**src/rtl/mem_port_arbiter.sv**
```systemverilog
// mem_port_arbiter: shares one single-port RAM between instruction fetch and load/store,
// one transaction at a time, LS priority with a bounded IF starvation window.
module mem_port_arbiter #(
  parameter int AW       = 8,
  parameter int DW       = 16,
  parameter int RD_LAT   = 1,
  parameter int MAX_WAIT = 4
) (
  input  logic          clk,
  input  logic          reset,
  input  logic          if_req,
  input  logic [AW-1:0] if_addr,
  output logic          if_gnt,
  output logic          if_rvalid,
  output logic [DW-1:0] if_rdata,
  input  logic          ls_req,
  input  logic          ls_we,
  input  logic [AW-1:0] ls_addr,
  input  logic [DW-1:0] ls_wdata,
  output logic          ls_gnt,
  output logic          ls_rvalid,
  output logic [DW-1:0] ls_rdata,
  output logic          mem_en,
  output logic          mem_we,
  output logic [AW-1:0] mem_addr,
  output logic [DW-1:0] mem_wdata,
  input  logic [DW-1:0] mem_rdata,
  output logic          busy
);
  typedef enum logic [1:0] {IDLE, ACCESS, WAIT, RESP} state_t;
  localparam int LW = RD_LAT > 1 ? $clog2(RD_LAT) : 1;
  localparam int CW = $clog2(MAX_WAIT + 1);
  state_t state, nxt;
  logic owner;
  logic we_q;
  logic [LW-1:0] lat_cnt;
  logic [CW-1:0] wait_cnt;
  logic idle, ls_win, if_win;
  // Grants are masked while reset is asserted so no pulse leaks out during reset.
  always_comb begin
    idle = state == IDLE && reset;
    ls_win = idle && ls_req && !(if_req && wait_cnt == CW'(MAX_WAIT));
    if_win = idle && if_req && !ls_win;
    if_gnt = if_win;
    ls_gnt = ls_win;
    busy = state != IDLE;
    if_rvalid = state == RESP && !owner;
    ls_rvalid = state == RESP && owner;
    nxt = state == IDLE   ? ((ls_win || if_win) ? ACCESS : IDLE) :
          state == ACCESS ? (we_q ? IDLE : WAIT) :
          state == WAIT   ? (lat_cnt == '0 ? RESP : WAIT) : IDLE;
  end
  always_ff @(posedge clk or negedge reset)
    if (!reset) state <= IDLE;
    else state <= nxt;
  // wait_cnt cannot overflow: an LS win with if_req high implies wait_cnt < MAX_WAIT.
  always_ff @(posedge clk or negedge reset)
    if (!reset) begin
      owner <= 1'b0;
      we_q <= 1'b0;
      lat_cnt <= '0;
      wait_cnt <= '0;
      mem_en <= 1'b0;
      mem_we <= 1'b0;
      mem_addr <= '0;
      mem_wdata <= '0;
      if_rdata <= '0;
      ls_rdata <= '0;
    end else begin
      mem_en <= ls_win || if_win;
      mem_we <= ls_win && ls_we;
      if (ls_win || if_win) begin
        owner <= ls_win;
        we_q <= ls_win && ls_we;
        mem_addr <= ls_win ? ls_addr : if_addr;
        mem_wdata <= ls_win ? ls_wdata : '0;
        wait_cnt <= (ls_win && if_req) ? wait_cnt + 1'b1 : '0;
      end
      if (state == ACCESS) lat_cnt <= LW'(RD_LAT - 1);
      else if (state == WAIT && lat_cnt != '0) lat_cnt <= lat_cnt - 1'b1;
      if (state == WAIT && lat_cnt == '0 && owner) ls_rdata <= mem_rdata;
      if (state == WAIT && lat_cnt == '0 && !owner) if_rdata <= mem_rdata;
    end
endmodule

```
**config.mk**
```make
export PLATFORM = ihp-sg13g2
export DESIGN_NAME = mem_port_arbiter
export DESIGN_NICKNAME = d
export VERILOG_FILES = /design/src/rtl/mem_port_arbiter.sv
export SDC_FILE = /design/constraint.sdc
export NUM_CORES = 1
export LEC_CHECK = 0
export BUFFER_PORTS_ARGS = -buffer_cell sg13g2_buf_2
export CORE_UTILIZATION = 50
export DETAILED_ROUTE_END_ITERATION = 12
export PLACE_DENSITY = 0.83
export SYNTH_ARGS = -nofsm -noshare
export SYNTH_HDL_FRONTEND = slang
export SYNTH_SLANG_ARGS = --single-unit
export TNS_END_PERCENT = 100
```
**constraint.sdc**
```tcl
create_clock -name clk -period 1.74 [get_ports clk]
set_input_delay 0.522 -clock clk [delete_from_list [all_inputs] [get_ports clk]]
set_output_delay 0.522 -clock clk [all_outputs]
set_load 0.03 [all_outputs]
```
**ihp-sg13g2_excerpts/config.mk**
```make
# From ihp-sg13g2/config.mk (excerpt)
# The design's config.mk overrides what is set with ?=.
export DONT_USE_CELLS += \
sg13g2_lgcp_1 \
sg13g2_sighold \
sg13g2_slgcp_1 \
sg13g2_dfrbp_2
export IO_PLACER_V ?= Metal2
export IO_PLACER_H ?= Metal3
export CORE_MARGIN ?= 17.5
export PLACE_DENSITY ?= 0.65
export MIN_ROUTING_LAYER    ?= Metal2
export MAX_ROUTING_LAYER    ?= Metal5
```
**ihp-sg13g2_excerpts/tech.lef**
```lef
# From ihp-sg13g2/lef/sg13g2_tech.lef (excerpt)
LAYER Metal1
  TYPE ROUTING ;
  DIRECTION HORIZONTAL ;
  PITCH 0.42 ;
  WIDTH 0.16 ;
END Metal1
LAYER Metal2
  TYPE ROUTING ;
  DIRECTION VERTICAL ;
  PITCH 0.48 ;
  WIDTH 0.20 ;
END Metal2
LAYER Metal3
  TYPE ROUTING ;
  DIRECTION HORIZONTAL ;
  PITCH 0.42 ;
  WIDTH 0.20 ;
END Metal3
LAYER Metal4
  TYPE ROUTING ;
  DIRECTION VERTICAL ;
  PITCH 0.48 ;
  WIDTH 0.20 ;
END Metal4
LAYER Metal5
  TYPE ROUTING ;
  DIRECTION HORIZONTAL ;
  PITCH 0.42 ;
  WIDTH 0.20 ;
END Metal5
# From ihp-sg13g2/lef/sg13g2_stdcell.lef (excerpt)
SITE CoreSite
  CLASS CORE ;
  SIZE 0.48 BY 3.78 ;
END CoreSite
```
**ihp-sg13g2_excerpts/setRC.tcl**
```tcl
# From ihp-sg13g2/setRC.tcl (excerpt)
# Resistance in kohm and capacitance in pF, per um of wire. Final timing uses extracted values instead.
set_layer_rc -layer Metal2 -resistance 2.53519E-03 -capacitance 1.69121E-04
set_layer_rc -layer Metal3 -resistance 1.54329E-03 -capacitance 1.82832E-04
set_layer_rc -layer Metal4 -resistance 6.31424E-04 -capacitance 1.66454E-04
set_layer_rc -layer Metal5 -resistance 6.84051E-04 -capacitance 8.57431E-05
set_wire_rc -signal -resistance 2.07259E-03 -capacitance 1.73072E-04
set_wire_rc -clock -resistance 2.48603E-03 -capacitance 1.44812E-04
```
**ihp-sg13g2_excerpts/cells.lib**
```liberty
/* Excerpt of the cell library that the flow read, with its values unchanged. It holds, for a
   selection of cell families, the type with the most instances after synthesis of run 1. It also
   covers part of the worst setup path after synthesis of run 1. Delay tables are given for some
   arcs of that path, cut to the rows and columns near its slews and loads. Everything else is left
   out. */
/* ihp-sg13g2/lib/sg13g2_stdcell_typ_1p20V_25C.lib */
library (sg13g2_stdcell_typ_1p20V_25C) {
  delay_model : table_lookup;
  capacitive_load_unit (1,pf);
  leakage_power_unit : "1pW";
  time_unit : "1ns";
  voltage_unit : "1V";
  nom_temperature : 25;
  nom_voltage : 1.2;
  operating_conditions (sg13g2_stdcell_typ_1p20V_25C) {
    process : 1;
    temperature : 25;
    voltage : 1.2;
  }
  lu_table_template (TIMING_DELAY_7x7ds1) {
    variable_1 : input_net_transition;
    variable_2 : total_output_net_capacitance;
  }
  cell (sg13g2_and2_1) {
    area : 9.072;
    cell_leakage_power : 137.61;
    pin (X) {
      direction : "output";
      function : "(A*B)";
      max_capacitance : 0.3;
    }
    pin (A) {
      direction : "input";
      capacitance : 0.00254256;
      rise_capacitance : 0.00254437;
      fall_capacitance : 0.00254074;
    }
    pin (B) {
      direction : "input";
      capacitance : 0.00253612;
      rise_capacitance : 0.0025895;
      fall_capacitance : 0.00248274;
    }
  }
  cell (sg13g2_buf_8) {
    area : 23.5872;
    pin (X) {
      direction : "output";
      function : "A";
      max_capacitance : 2.4;
      timing () {
        related_pin : "A";
        timing_sense : positive_unate;
        timing_type : combinational;
        cell_fall (TIMING_DELAY_7x7ds1) {
          index_1 ("0.0186, 0.0966");
          index_2 ("0.001, 0.1872, 0.312");
          values ( \
            "0.0630408, 0.128584, 0.164302", \
            "0.100198, 0.166951, 0.202729" \
          );
        }
      }
    }
    pin (A) {
      direction : "input";
      capacitance : 0.00856578;
      rise_capacitance : 0.00870885;
      fall_capacitance : 0.00842272;
    }
  }
  cell (sg13g2_dfrbpq_1) {
    area : 48.9888;
    cell_leakage_power : 510.516;
    pin (Q) {
      direction : "output";
      function : "IQ";
      max_capacitance : 0.3;
    }
    pin (CLK) {
      direction : "input";
      capacitance : 0.00276968;
      rise_capacitance : 0.00296935;
      fall_capacitance : 0.00253673;
    }
    pin (D) {
      direction : "input";
      capacitance : 0.00141962;
      rise_capacitance : 0.00140953;
      fall_capacitance : 0.00142972;
    }
    pin (RESET_B) {
      direction : "input";
      capacitance : 0.00508666;
      rise_capacitance : 0.00509659;
      fall_capacitance : 0.00507838;
    }
    ff (IQ,IQN) {
      clear : "RESET_B'";
      clocked_on : "CLK";
      next_state : "D";
    }
  }
  cell (sg13g2_mux2_1) {
    area : 18.144;
    cell_leakage_power : 246.339;
    pin (X) {
      direction : "output";
      function : "(!S*A0)+(S*A1)";
      max_capacitance : 0.3;
    }
    pin (A0) {
      direction : "input";
      capacitance : 0.00278055;
      rise_capacitance : 0.00282301;
      fall_capacitance : 0.00273808;
    }
    pin (A1) {
      direction : "input";
      capacitance : 0.00288461;
      rise_capacitance : 0.0029269;
      fall_capacitance : 0.00284232;
    }
    pin (S) {
      direction : "input";
      capacitance : 0.00505031;
      rise_capacitance : 0.00509659;
      fall_capacitance : 0.00500403;
    }
  }
  cell (sg13g2_nand3_1) {
    area : 9.072;
    cell_leakage_power : 87.1848;
    pin (Y) {
      direction : "output";
      function : "!(A*B*C)";
      max_capacitance : 0.3;
      timing () {
        related_pin : "B";
        timing_sense : negative_unate;
        timing_type : combinational;
        cell_fall (TIMING_DELAY_7x7ds1) {
          index_1 ("0.0186, 0.0966, 0.174");
          index_2 ("0.001, 0.0234");
          values ( \
            "0.0533148, 0.188643", \
            "0.0793009, 0.223065", \
            "0.0964369, 0.254611" \
          );
        }
      }
    }
    pin (A) {
      direction : "input";
      capacitance : 0.00287977;
      rise_capacitance : 0.00291574;
      fall_capacitance : 0.0028438;
    }
    pin (B) {
      direction : "input";
      capacitance : 0.00300949;
      rise_capacitance : 0.00311491;
      fall_capacitance : 0.00290407;
    }
    pin (C) {
      direction : "input";
      capacitance : 0.00297917;
      rise_capacitance : 0.00310025;
      fall_capacitance : 0.00285809;
    }
  }
  cell (sg13g2_nor2_1) {
    area : 7.2576;
    pin (Y) {
      direction : "output";
      function : "!(A+B)";
      max_capacitance : 0.3;
      timing () {
        related_pin : "A";
        timing_sense : negative_unate;
        timing_type : combinational;
        cell_fall (TIMING_DELAY_7x7ds1) {
          index_1 ("0.0966, 0.174, 0.3294");
          index_2 ("0.001, 0.0234, 0.039");
          values ( \
            "0.0514367, 0.123247, 0.160424", \
            "0.0665129, 0.158645, 0.202051", \
            "0.0866908, 0.21205, 0.267323" \
          );
        }
      }
    }
    pin (A) {
      direction : "input";
      capacitance : 0.00304068;
      rise_capacitance : 0.00301218;
      fall_capacitance : 0.00306918;
    }
    pin (B) {
      direction : "input";
      capacitance : 0.00291906;
      rise_capacitance : 0.00299277;
      fall_capacitance : 0.00284534;
    }
  }
  cell (sg13g2_or2_1) {
    area : 9.072;
    pin (X) {
      direction : "output";
      function : "(A+B)";
      max_capacitance : 0.3;
      timing () {
        related_pin : "A";
        timing_sense : positive_unate;
        timing_type : combinational;
        cell_fall (TIMING_DELAY_7x7ds1) {
          index_1 ("0.0186, 0.0966, 0.174");
          index_2 ("0.001, 0.0234");
          values ( \
            "0.0927283, 0.157376", \
            "0.122088, 0.187558", \
            "0.142595, 0.209748" \
          );
        }
      }
    }
    pin (A) {
      direction : "input";
      capacitance : 0.00246875;
      rise_capacitance : 0.0024593;
      fall_capacitance : 0.00247819;
    }
    pin (B) {
      direction : "input";
      capacitance : 0.00229712;
      rise_capacitance : 0.00234896;
      fall_capacitance : 0.00224527;
    }
  }
}
```
* Word-level counts from Yosys, hierarchy flattened
Index checks and enable logic that the tools add are counted.
Widths: inputs -> output; s select.
** Word-level totals
- Input bits :: 53
- Register bits :: 66
- Output and inout port bits :: 63
** Operators by class
- Multiplexer cells :: 11
- Bitwise gates (word level) :: 1
- Add/sub/neg operators :: 2
- Reductions and logical operators :: 21
- Equality and inequality tests :: 4
** Operators by type and width (number)
- $mux 16 :: 1
- $logic_and 1x1->1 :: 14
- $mux 2 :: 4
- $mux 8 :: 1
- $eq 2x2->1 const B :: 2
- $mux 1 :: 4
- $reduce_bool 2->1 :: 2
- $add 3x1->3 const B :: 1
- $eq 3x3->1 const B :: 1
- $logic_not 1->1 :: 3
- $mux 3 :: 1
- $eq 2x1->1 const B :: 1
- $logic_not 2->1 :: 1
- $logic_or 1x1->1 :: 1
- $not 1->1 :: 1
- $sub 1x1->1 const B :: 1

* Longest topological paths before layout
Gate-level depths: netlist of run 1.
- Depth in word-level cells :: 9
- Gate-level depth with buffers :: 6
- Depth with buffers taken out :: 5

* Worst setup path before layout of run 1
No wires, ideal clock.
- Path type :: input to output
- Start point :: in ls_req
- End point :: out if_gnt
- Cell stages on the path :: 5
- Arrival :: 1234 ps
- Slack :: -16 ps
- Data required time :: 1218 ps
- Buffers on the path :: 1
- Path through :: nand3_1 or2_1 buf_8 inv_1 nor2_1
** On the way
- Word-level cells in the longest chain between the ends :: 4
** RTL lines
- start: declaration :: line 16 : input logic ls_req,
- $logic_and 1x1->1 (2 in series) :: line 42 : ls_win = idle && ls_req && !(if_req && wait_cnt == CW'(MAX_WAIT));
- via ls_gnt :: line 20 : output logic ls_gnt,
- $logic_not 1->1 :: line 43 : if_win = idle && if_req && !ls_win;
- $logic_and 1x1->1 :: line 43
- end: declaration :: line 13 : output logic if_gnt,
The timed path passes the listed nets, and every way through them passes these cells.

* Worst setup path in the final report of run 1
- Start point :: reg state[1]
- End point :: out if_gnt
** On the way
- Word-level cells in the longest chain between the ends :: 6
- Elaborated cells on any way between the ends :: 7
** RTL lines
- start: declaration :: line 33 : state_t state, nxt;
- start signal: assignment :: line 55 : else state <= nxt;
- $logic_not 2->1 * :: line 41 : idle = state == IDLE && reset;
- $logic_and 1x1->1 * :: line 41
- $logic_and 1x1->1 (2 in series) :: line 42
- $logic_not 1->1 :: line 43
- $logic_and 1x1->1 * :: line 43
Every way passes the cells marked *; elsewhere a longest branch is shown, timed or not.

* The excerpt's cells in the synthesized netlist of run 1
** Instances and area
- dfrbpq_1 :: number 66, area 3233.3 sq um
- mux2_1 :: number 60, area 1088.6 sq um
- and2_1 :: number 18, area 163.3 sq um
- nand3_1 :: number 6, area 54.4 sq um
- or2_1 :: number 3, area 27.2 sq um
- buf_8 :: number 1, area 23.6 sq um
- nor2_1 :: number 1, area 7.3 sq um
- types not in the excerpt (15) :: number 37, area 484.4 sq um
- total :: number 192, area 5082.1 sq um

* Cell delays on the worst setup path before layout of run 1
No wires, ideal clock.
** Start of the path
- Path type :: input to output
- Input arrival :: 0.5220 ns
** Arcs
- nand3_1 :: arc B->Y, transitions rise->fall, slew at the input 0.0000 ns, fanout 6, load capacitance 0.0169 pF, cell delay 0.1416 ns
- or2_1 :: arc A->X, transitions fall->fall, slew at the input 0.1610 ns, fanout 1, load capacitance 0.0084 pF, cell delay 0.1613 ns
- buf_8 :: arc A->X, transitions fall->fall, slew at the input 0.0458 ns, fanout 9, load capacitance 0.0663 pF, cell delay 0.0991 ns
- inv_1 :: arc A->Y, transitions fall->rise, slew at the input 0.0408 ns, fanout 4, load capacitance 0.0383 pF, cell delay 0.1387 ns
- nor2_1 :: arc A->Y, transitions rise->fall, slew at the input 0.1620 ns, fanout 1, load capacitance 0.0300 pF, cell delay 0.1711 ns
** At the end point
- Arrival :: 1.2339 ns
- Data required time :: 1.2180 ns
- Slack :: -0.0159 ns

==> reports/results.ini, run 1 <==
[layout]
design_area_um2=6640
nFillCells=456
multi_input_area_um2=1650
area_delta_synth_final_pct=30.6
drive_gt1_share_pct=39.7
fin_nets=399
diodes=0
stdcell_count=358
regArea_um2=3230

[sta]
worst_pin_slew_ns=0.246
hold_viol=0
min_period_over_period_pct=95.0
max_freq_ghz=0.605
maxSlewViolCount=0
drv_fanout=1
period_needed_ns=1.65
final.setup_skew_ns=0.00412
setup_viol_count_final=0
grt_setup_unrepaired=no
slew-limit-headroom_pct=90.2
setup-tns-final_ns=0

[route]
drc=0
routedWlPerCell_um=26.9
vias_per_cell=5.34
drt_pass1_iterations=4
final_antenna_net_count=0
drt_iter0_drc=63
routed_wl_um=9630
vias=1912

[yosys]
ys.flop_type=dfrbpq_1
synth_top_cell_area_share_pct=63.6
ys_types=22
seq_area_frac_synth_pct=63.6
syn_inst=192
syn_area_per_cell_um2=26.5
synth_most_common_cell=dfrbpq_1
synth_area_um2=5080
syn-num-nets=245
ys_ff_latch=66
yosys_warnings=1
ys_top_cells_by_count=dfrbpq_1, mux2_1, and2_1
synth_area_leader_cell=dfrbpq_1
synth_area_leaders=dfrbpq_1, mux2_1, and2_1

[floorplan]
nWellTaps=0
die_width_um=136
start_util_pct=51.5
core-area_um2=9860
rows=26
die_area_um2=18400
boundaryPins=116
die_h_um=136

[worst_setup_path]
cpMostUsedCell=nor2_2
setup.worst_path.end_class=primary output
cp.arrival_ns=1.13
worstRegToRegCells=7
start_kind=register
crit_type=register to primary output
crit_chain=nor2_2 > nand3_1 > or2_1 > inv_2 > nor2_2 > buf_2
critPathMaxStageDelay_ns=0.22
reg2reg_from=state[1]
rrSetupSlack_ns=0.44
cpMaxStageDelayCell=dfrbpq_1
cp.required_ns=1.22
path_max_fanout=5
timing.rr.end=mem_addr[2]

[grt]
grt_max_degree=17
grt_pass1_wl_um=14500
track_usage_pct=7.31
antenna_found_initial=0
grt.overflow.total=0
grt_pass1_vias=2260

[placed_design]
dp.cells=324
globalplace.congestion=0.548
dp_hpwl_um=7750
io_buffers=115
postPlaceCellArea_um2=6140

[job]
drv_cap=0

[worst_hold_path]
min_from=we_q
holdPathEnd=state[1]
worstHoldPathType=register to register
worstHoldPathCells=1

[clock_network]
cts_sinks=66
cts_buffer_depth=2
h-tree-depth=4
insertion_delay_ns=0.33
postCtsHoldBufs=0
cts_inserted_buffers=17
cts_tree=done
clk_pin_slew_ns=0.03
root_buffer=buf_4

[power_and_ir_drop]
peakVddDrop_mv=12.8
report.power.total_w=0.00658
power.density_nw_per_um2=992
p_leak_nw=253

[outcome]
violations=max-fanout violations
status=complete, but fails checks

timing repair:
action,4_1_cts,5_1_grt
gates resized for setup,0,1
setup buffers,0,3
setup endpoints to repair,0,2
flip-flops by register name, summed over array words and instances (netlist names):
name,flops
mem_addr,8
mem_we,1
if_rdata,16
mem_wdata,16
state,2
wait_cnt,3
ls_rdata,16
owner,1
lat_cnt,1
we_q,1
mem_en,1
per-layer routing:
layer / vias to the layer above / part of all wire (%) / GRT usage [%] / routed length, um
Metal4: 0 / 0.19 / 0 / 18
Metal1: 1039 / - / - / -
Metal5: - / 0 / 0 / 0
Metal2: 863 / 48 / 15.8 / 4580
Metal3: 10 / 52 / 13.6 / 5040
layout make-up:
type | instances | area share [%]
Sequential cell | 66 | 48.7
Multi-Input combinational cell | 112 | 24.9
Inverter | 4 | 0.355
Clock inverter | 14 | 1.15
Clock buffer | 17 | 5.91
Timing Repair Buffer | 145 | 19.0
how the worst max path moves through the flow:
| stage | end | from | cells after the start |
|---|---|---|---|
| CTS | if_gnt | state[0] | 6 |
| finish | if_gnt | state[1] | 6 |
| global placement | ls_rdata[7] | reset | 5 |
| global route | if_gnt | state[1] | 6 |
| floorplan | if_gnt | ls_req | 5 |
| detailed placement | ls_rdata[7] | reset | 5 |
stage by stage:
step	utilization (%)	hold WS (ns)	setup WS (ns)
after detailed placement	62.3	0.274	0.106
after global routing	67.3	0.296	0.0158
after global placement	62.3	0.269	0.123
after CTS	67.1	0.284	0.00955
final	67.3	0.279	0.0871
after floorplan	-	0.256	0.0167
cells by family (layout without fill, tap and decap cells):
group           after synthesis  count (layout)  share of synthesized area [%]
buf+inv                      14             180                           4.00
flops                        66              66                           63.6
simple gates                 40              40                           7.35
mux                          66              66                           23.8
compound gates                5               5                          0.964
xor+xnor                      1               1                          0.286
cell usage in the layout, fill, tap and decap left out:
cell and instances:
nand4_1 1, buf_1 30, xnor2_1 1, and2_1 18, and3_1 3, a21o_1 1
buf_4 1, dfrbpq_1 66, nand2_1 2, nor2_2 3, inv_2 1, or2_1 3
mux2_1 60, nand3_1 6, buf_2 115, nand2b_1 3, mux2_2 6, buf_8 16
o21ai_1 4, inv_1 17, nor3_1 1
critical path, delay by kind of cell (launching register included):
family / cells / cell delay, ns
flops: 1 / 0.22
buf+inv: 2 / 0.17
simple gates: 4 / 0.41
power breakdown:
| group | total (W) | internal (W) | switching (W) |
|---|---|---|---|
| logic | 0.00215 | 0.00101 | 0.00114 |
| clock network | 0.00114 | 0.000716 | 0.000429 |
| registers | 0.00328 | 0.00303 | 0.000251 |
Power figures use the tool's default switching activity.
==> run 2, diff against run 1 <==
- PLACE_DENSITY: 0.83 -> 0.9
==> run 2 against run 1 <==
Die area stayed put. Combinational power about the same. Sequential power about the same. Via count is 1.1% lower. Worst setup slack got worse by 0.0095 ns. Sequential share of layout area rose by 0.19 points. Routed wire length up 2.5%. Cell area shrank 0.27%. First-iteration DRC count is 60% higher. Final cell count is 0.84% lower. The flow still finishes with violations (max-fanout violations).
==> reports/results.ini, run 2 (same netlist as run 1, synthesis figures left out) <==
[power_and_ir_drop]
peakVddDrop_mv=10.4  ; was 12.8 mV
report.power.total_w=0.00656  ; was 0.00658 W
p_leak_nw=259  ; was 253 nW
power.density_nw_per_um2=992  ; about the same

[placed_design]
dp.cells=323  ; was 324
globalplace.congestion=0.529  ; was 0.548
dp_hpwl_um=7890  ; was 7750 um
postPlaceCellArea_um2=6140  ; about the same
io_buffers=115  ; unchanged

[layout]
multi_input_area_um2=1650  ; unchanged
drive_gt1_share_pct=40.6  ; was 39.7%
fin_nets=396  ; was 399
reg_top3=if_rdata (16), ls_rdata (16), mem_wdata (16)  ; unchanged
most-common-layout-cells=buf_2, dfrbpq_1, mux2_1  ; unchanged
area_delta_synth_final_pct=30.2  ; was 30.6%
design_area_um2=6620  ; was 6640 um2
nFillCells=441  ; was 456
stdcell_count=355  ; was 358
diodes=0  ; unchanged
mostFrequentLayoutCell=buf_2  ; unchanged
regArea_um2=3240  ; was 3230 um2

[route]
vias=1891  ; was 1,912
final_antenna_net_count=0  ; unchanged
drt_pass1_iterations=4  ; unchanged
wl_metal4_um=46  ; was 18 um
routed_wl_um=9880  ; was 9630 um
dr_wl_metal3_um=4760  ; was 5040 um
drc=0  ; unchanged
wl_metal2_um=5070  ; was 4580 um
routedWlPerCell_um=27.8  ; was 26.9 um
drt_iter0_drc=101  ; was 63
vias_per_cell=5.33  ; was 5.34

[floorplan]
boundaryPins=116  ; unchanged
die_area_um2=18400  ; unchanged
die_width_um=136  ; unchanged
rows=26  ; unchanged
core-area_um2=9860  ; unchanged
die_h_um=136  ; unchanged
start_util_pct=51.5  ; unchanged
nWellTaps=0  ; unchanged

[sta]
maxSlewViolCount=0  ; unchanged
max_freq_ghz=0.602  ; was 0.605 GHz
grt_setup_unrepaired=no  ; unchanged
hold_viol=0  ; unchanged
setup_viol_count_final=0  ; unchanged
period_needed_ns=1.66  ; was 1.65 ns
final.setup_skew_ns=0.00298  ; was 0.00412 ns
drv_fanout=1  ; unchanged
slew-limit-headroom_pct=90.3  ; was 90.2%
setup-tns-final_ns=0  ; unchanged
min_period_over_period_pct=95.5  ; was 95.0%
hold-worst-slack_ns=0.281  ; was 0.279 ns
worst_pin_slew_ns=0.243  ; was 0.246 ns

[clock_network]
cts_tree=done  ; unchanged
root_buffer=buf_4  ; unchanged
cts_sinks=66  ; unchanged
insertion_delay_ns=0.33  ; about the same
clk_pin_slew_ns=0.03  ; about the same
cts_buffer_depth=2  ; unchanged
h-tree-depth=4  ; unchanged
postCtsHoldBufs=0  ; unchanged
cts_inserted_buffers=17  ; unchanged

[worst_setup_path]
start_kind=input port  ; was register
cp.arrival_ns=1.14  ; was 1.13 ns
cpMostUsedCell=buf_2  ; was nor2_2
setup.worst_path.end_class=primary output  ; unchanged
path_max_fanout=4  ; was 5
crit_chain=buf_2 > nand2b_1 > nor3_1 > or2_1 > inv_2 > nor2_2 > buf_2  ; was nor2_2 > nand3_1 > or2_1 > inv_2 > nor2_2 > buf_2
cp.required_ns=1.22  ; about the same
critPathMaxStageDelay_ns=0.13  ; was 0.22 ns
crit_type=input port to primary output  ; was register to primary output
cpMaxStageDelayCell=buf_2  ; was dfrbpq_1

[grt]
track_usage_pct=7.27  ; was 7.31%
grt_max_degree=17  ; unchanged
antenna_found_initial=0  ; unchanged
grt_pass1_wl_um=14300  ; was 14,500 um
grt.overflow.total=0  ; unchanged
grt_pass1_vias=2141  ; was 2,260

[outcome]
violations=max-fanout violations  ; unchanged
status=complete, but fails checks  ; unchanged

[job]
drv_cap=0  ; unchanged

[worst_hold_path]
worstHoldPathType=register to register  ; unchanged

run 2: metal layers:
layer	part of all wire, %	track usage, %	up-vias
Metal5	0	0	-
Metal4	0.47	0	0
Metal3	48	12.3	9
Metal2	51	17.3	849
Metal1	-	-	1033
run 2: repair_timing:
item,CTS,global route
setup buffers,0,1
resized for setup,0,3
hold endpoints to repair,0,0
endpoints found under the setup margin,0,2
run 2: path summary, 6_finish.rpt:
| kind | slack [ns] | depth (start not counted) | to | start |
|---|---|---|---|---|
| min in group asynchronous | 0.59 | 2 | if_rdata[5] | reset |
| max in group asynchronous | 0.46 | 5 | lat_cnt | reset |
| worst min register to register | 0.28 | 1 | lat_cnt | lat_cnt |
| worst max register to register | 0.37 | 7 | we_q | wait_cnt[0] |
| worst min-delay path | 0.28 | 1 | lat_cnt | lat_cnt |
| worst max-delay path | 0.08 | 7 | if_gnt | if_req |
run 2: power by group:
| part | switching, W | internal, W |
|---|---|---|
| Sequential | 0.000247 | 0.00303 |
| Clock | 0.000418 | 0.000715 |
| Combinational | 0.00114 | 0.00100 |
| Total | 0.00181 | 0.00475 |
run 2: worst max-delay path: cells and delay by family:
family / cells / cell delay (ns)
AND/OR/NAND/NOR: 4 / 0.36
buffers and inverters: 3 / 0.26
run 2: cell type report:
cell class | instances | area share [%]
clock buffer | 17 | 5.92
clock inverter | 14 | 1.15
inverter | 4 | 0.356
multi-input combinational | 112 | 24.9
sequential | 66 | 48.9
timing repair buffer | 142 | 18.7
run 2: metrics by stage:
| step | setup slack [ns] | util, % |
|---|---|---|
| 6_report | 0.0776 | 67.1 |
| 5_1_grt | 0.00294 | 67.1 |
| 4_1_cts | 0.0353 | 67.0 |
| 3_5_place_dp | 0.104 | 62.2 |
| 3_3_place_gp | 0.108 | 62.2 |
| 2_1_floorplan | 0.0167 | - |
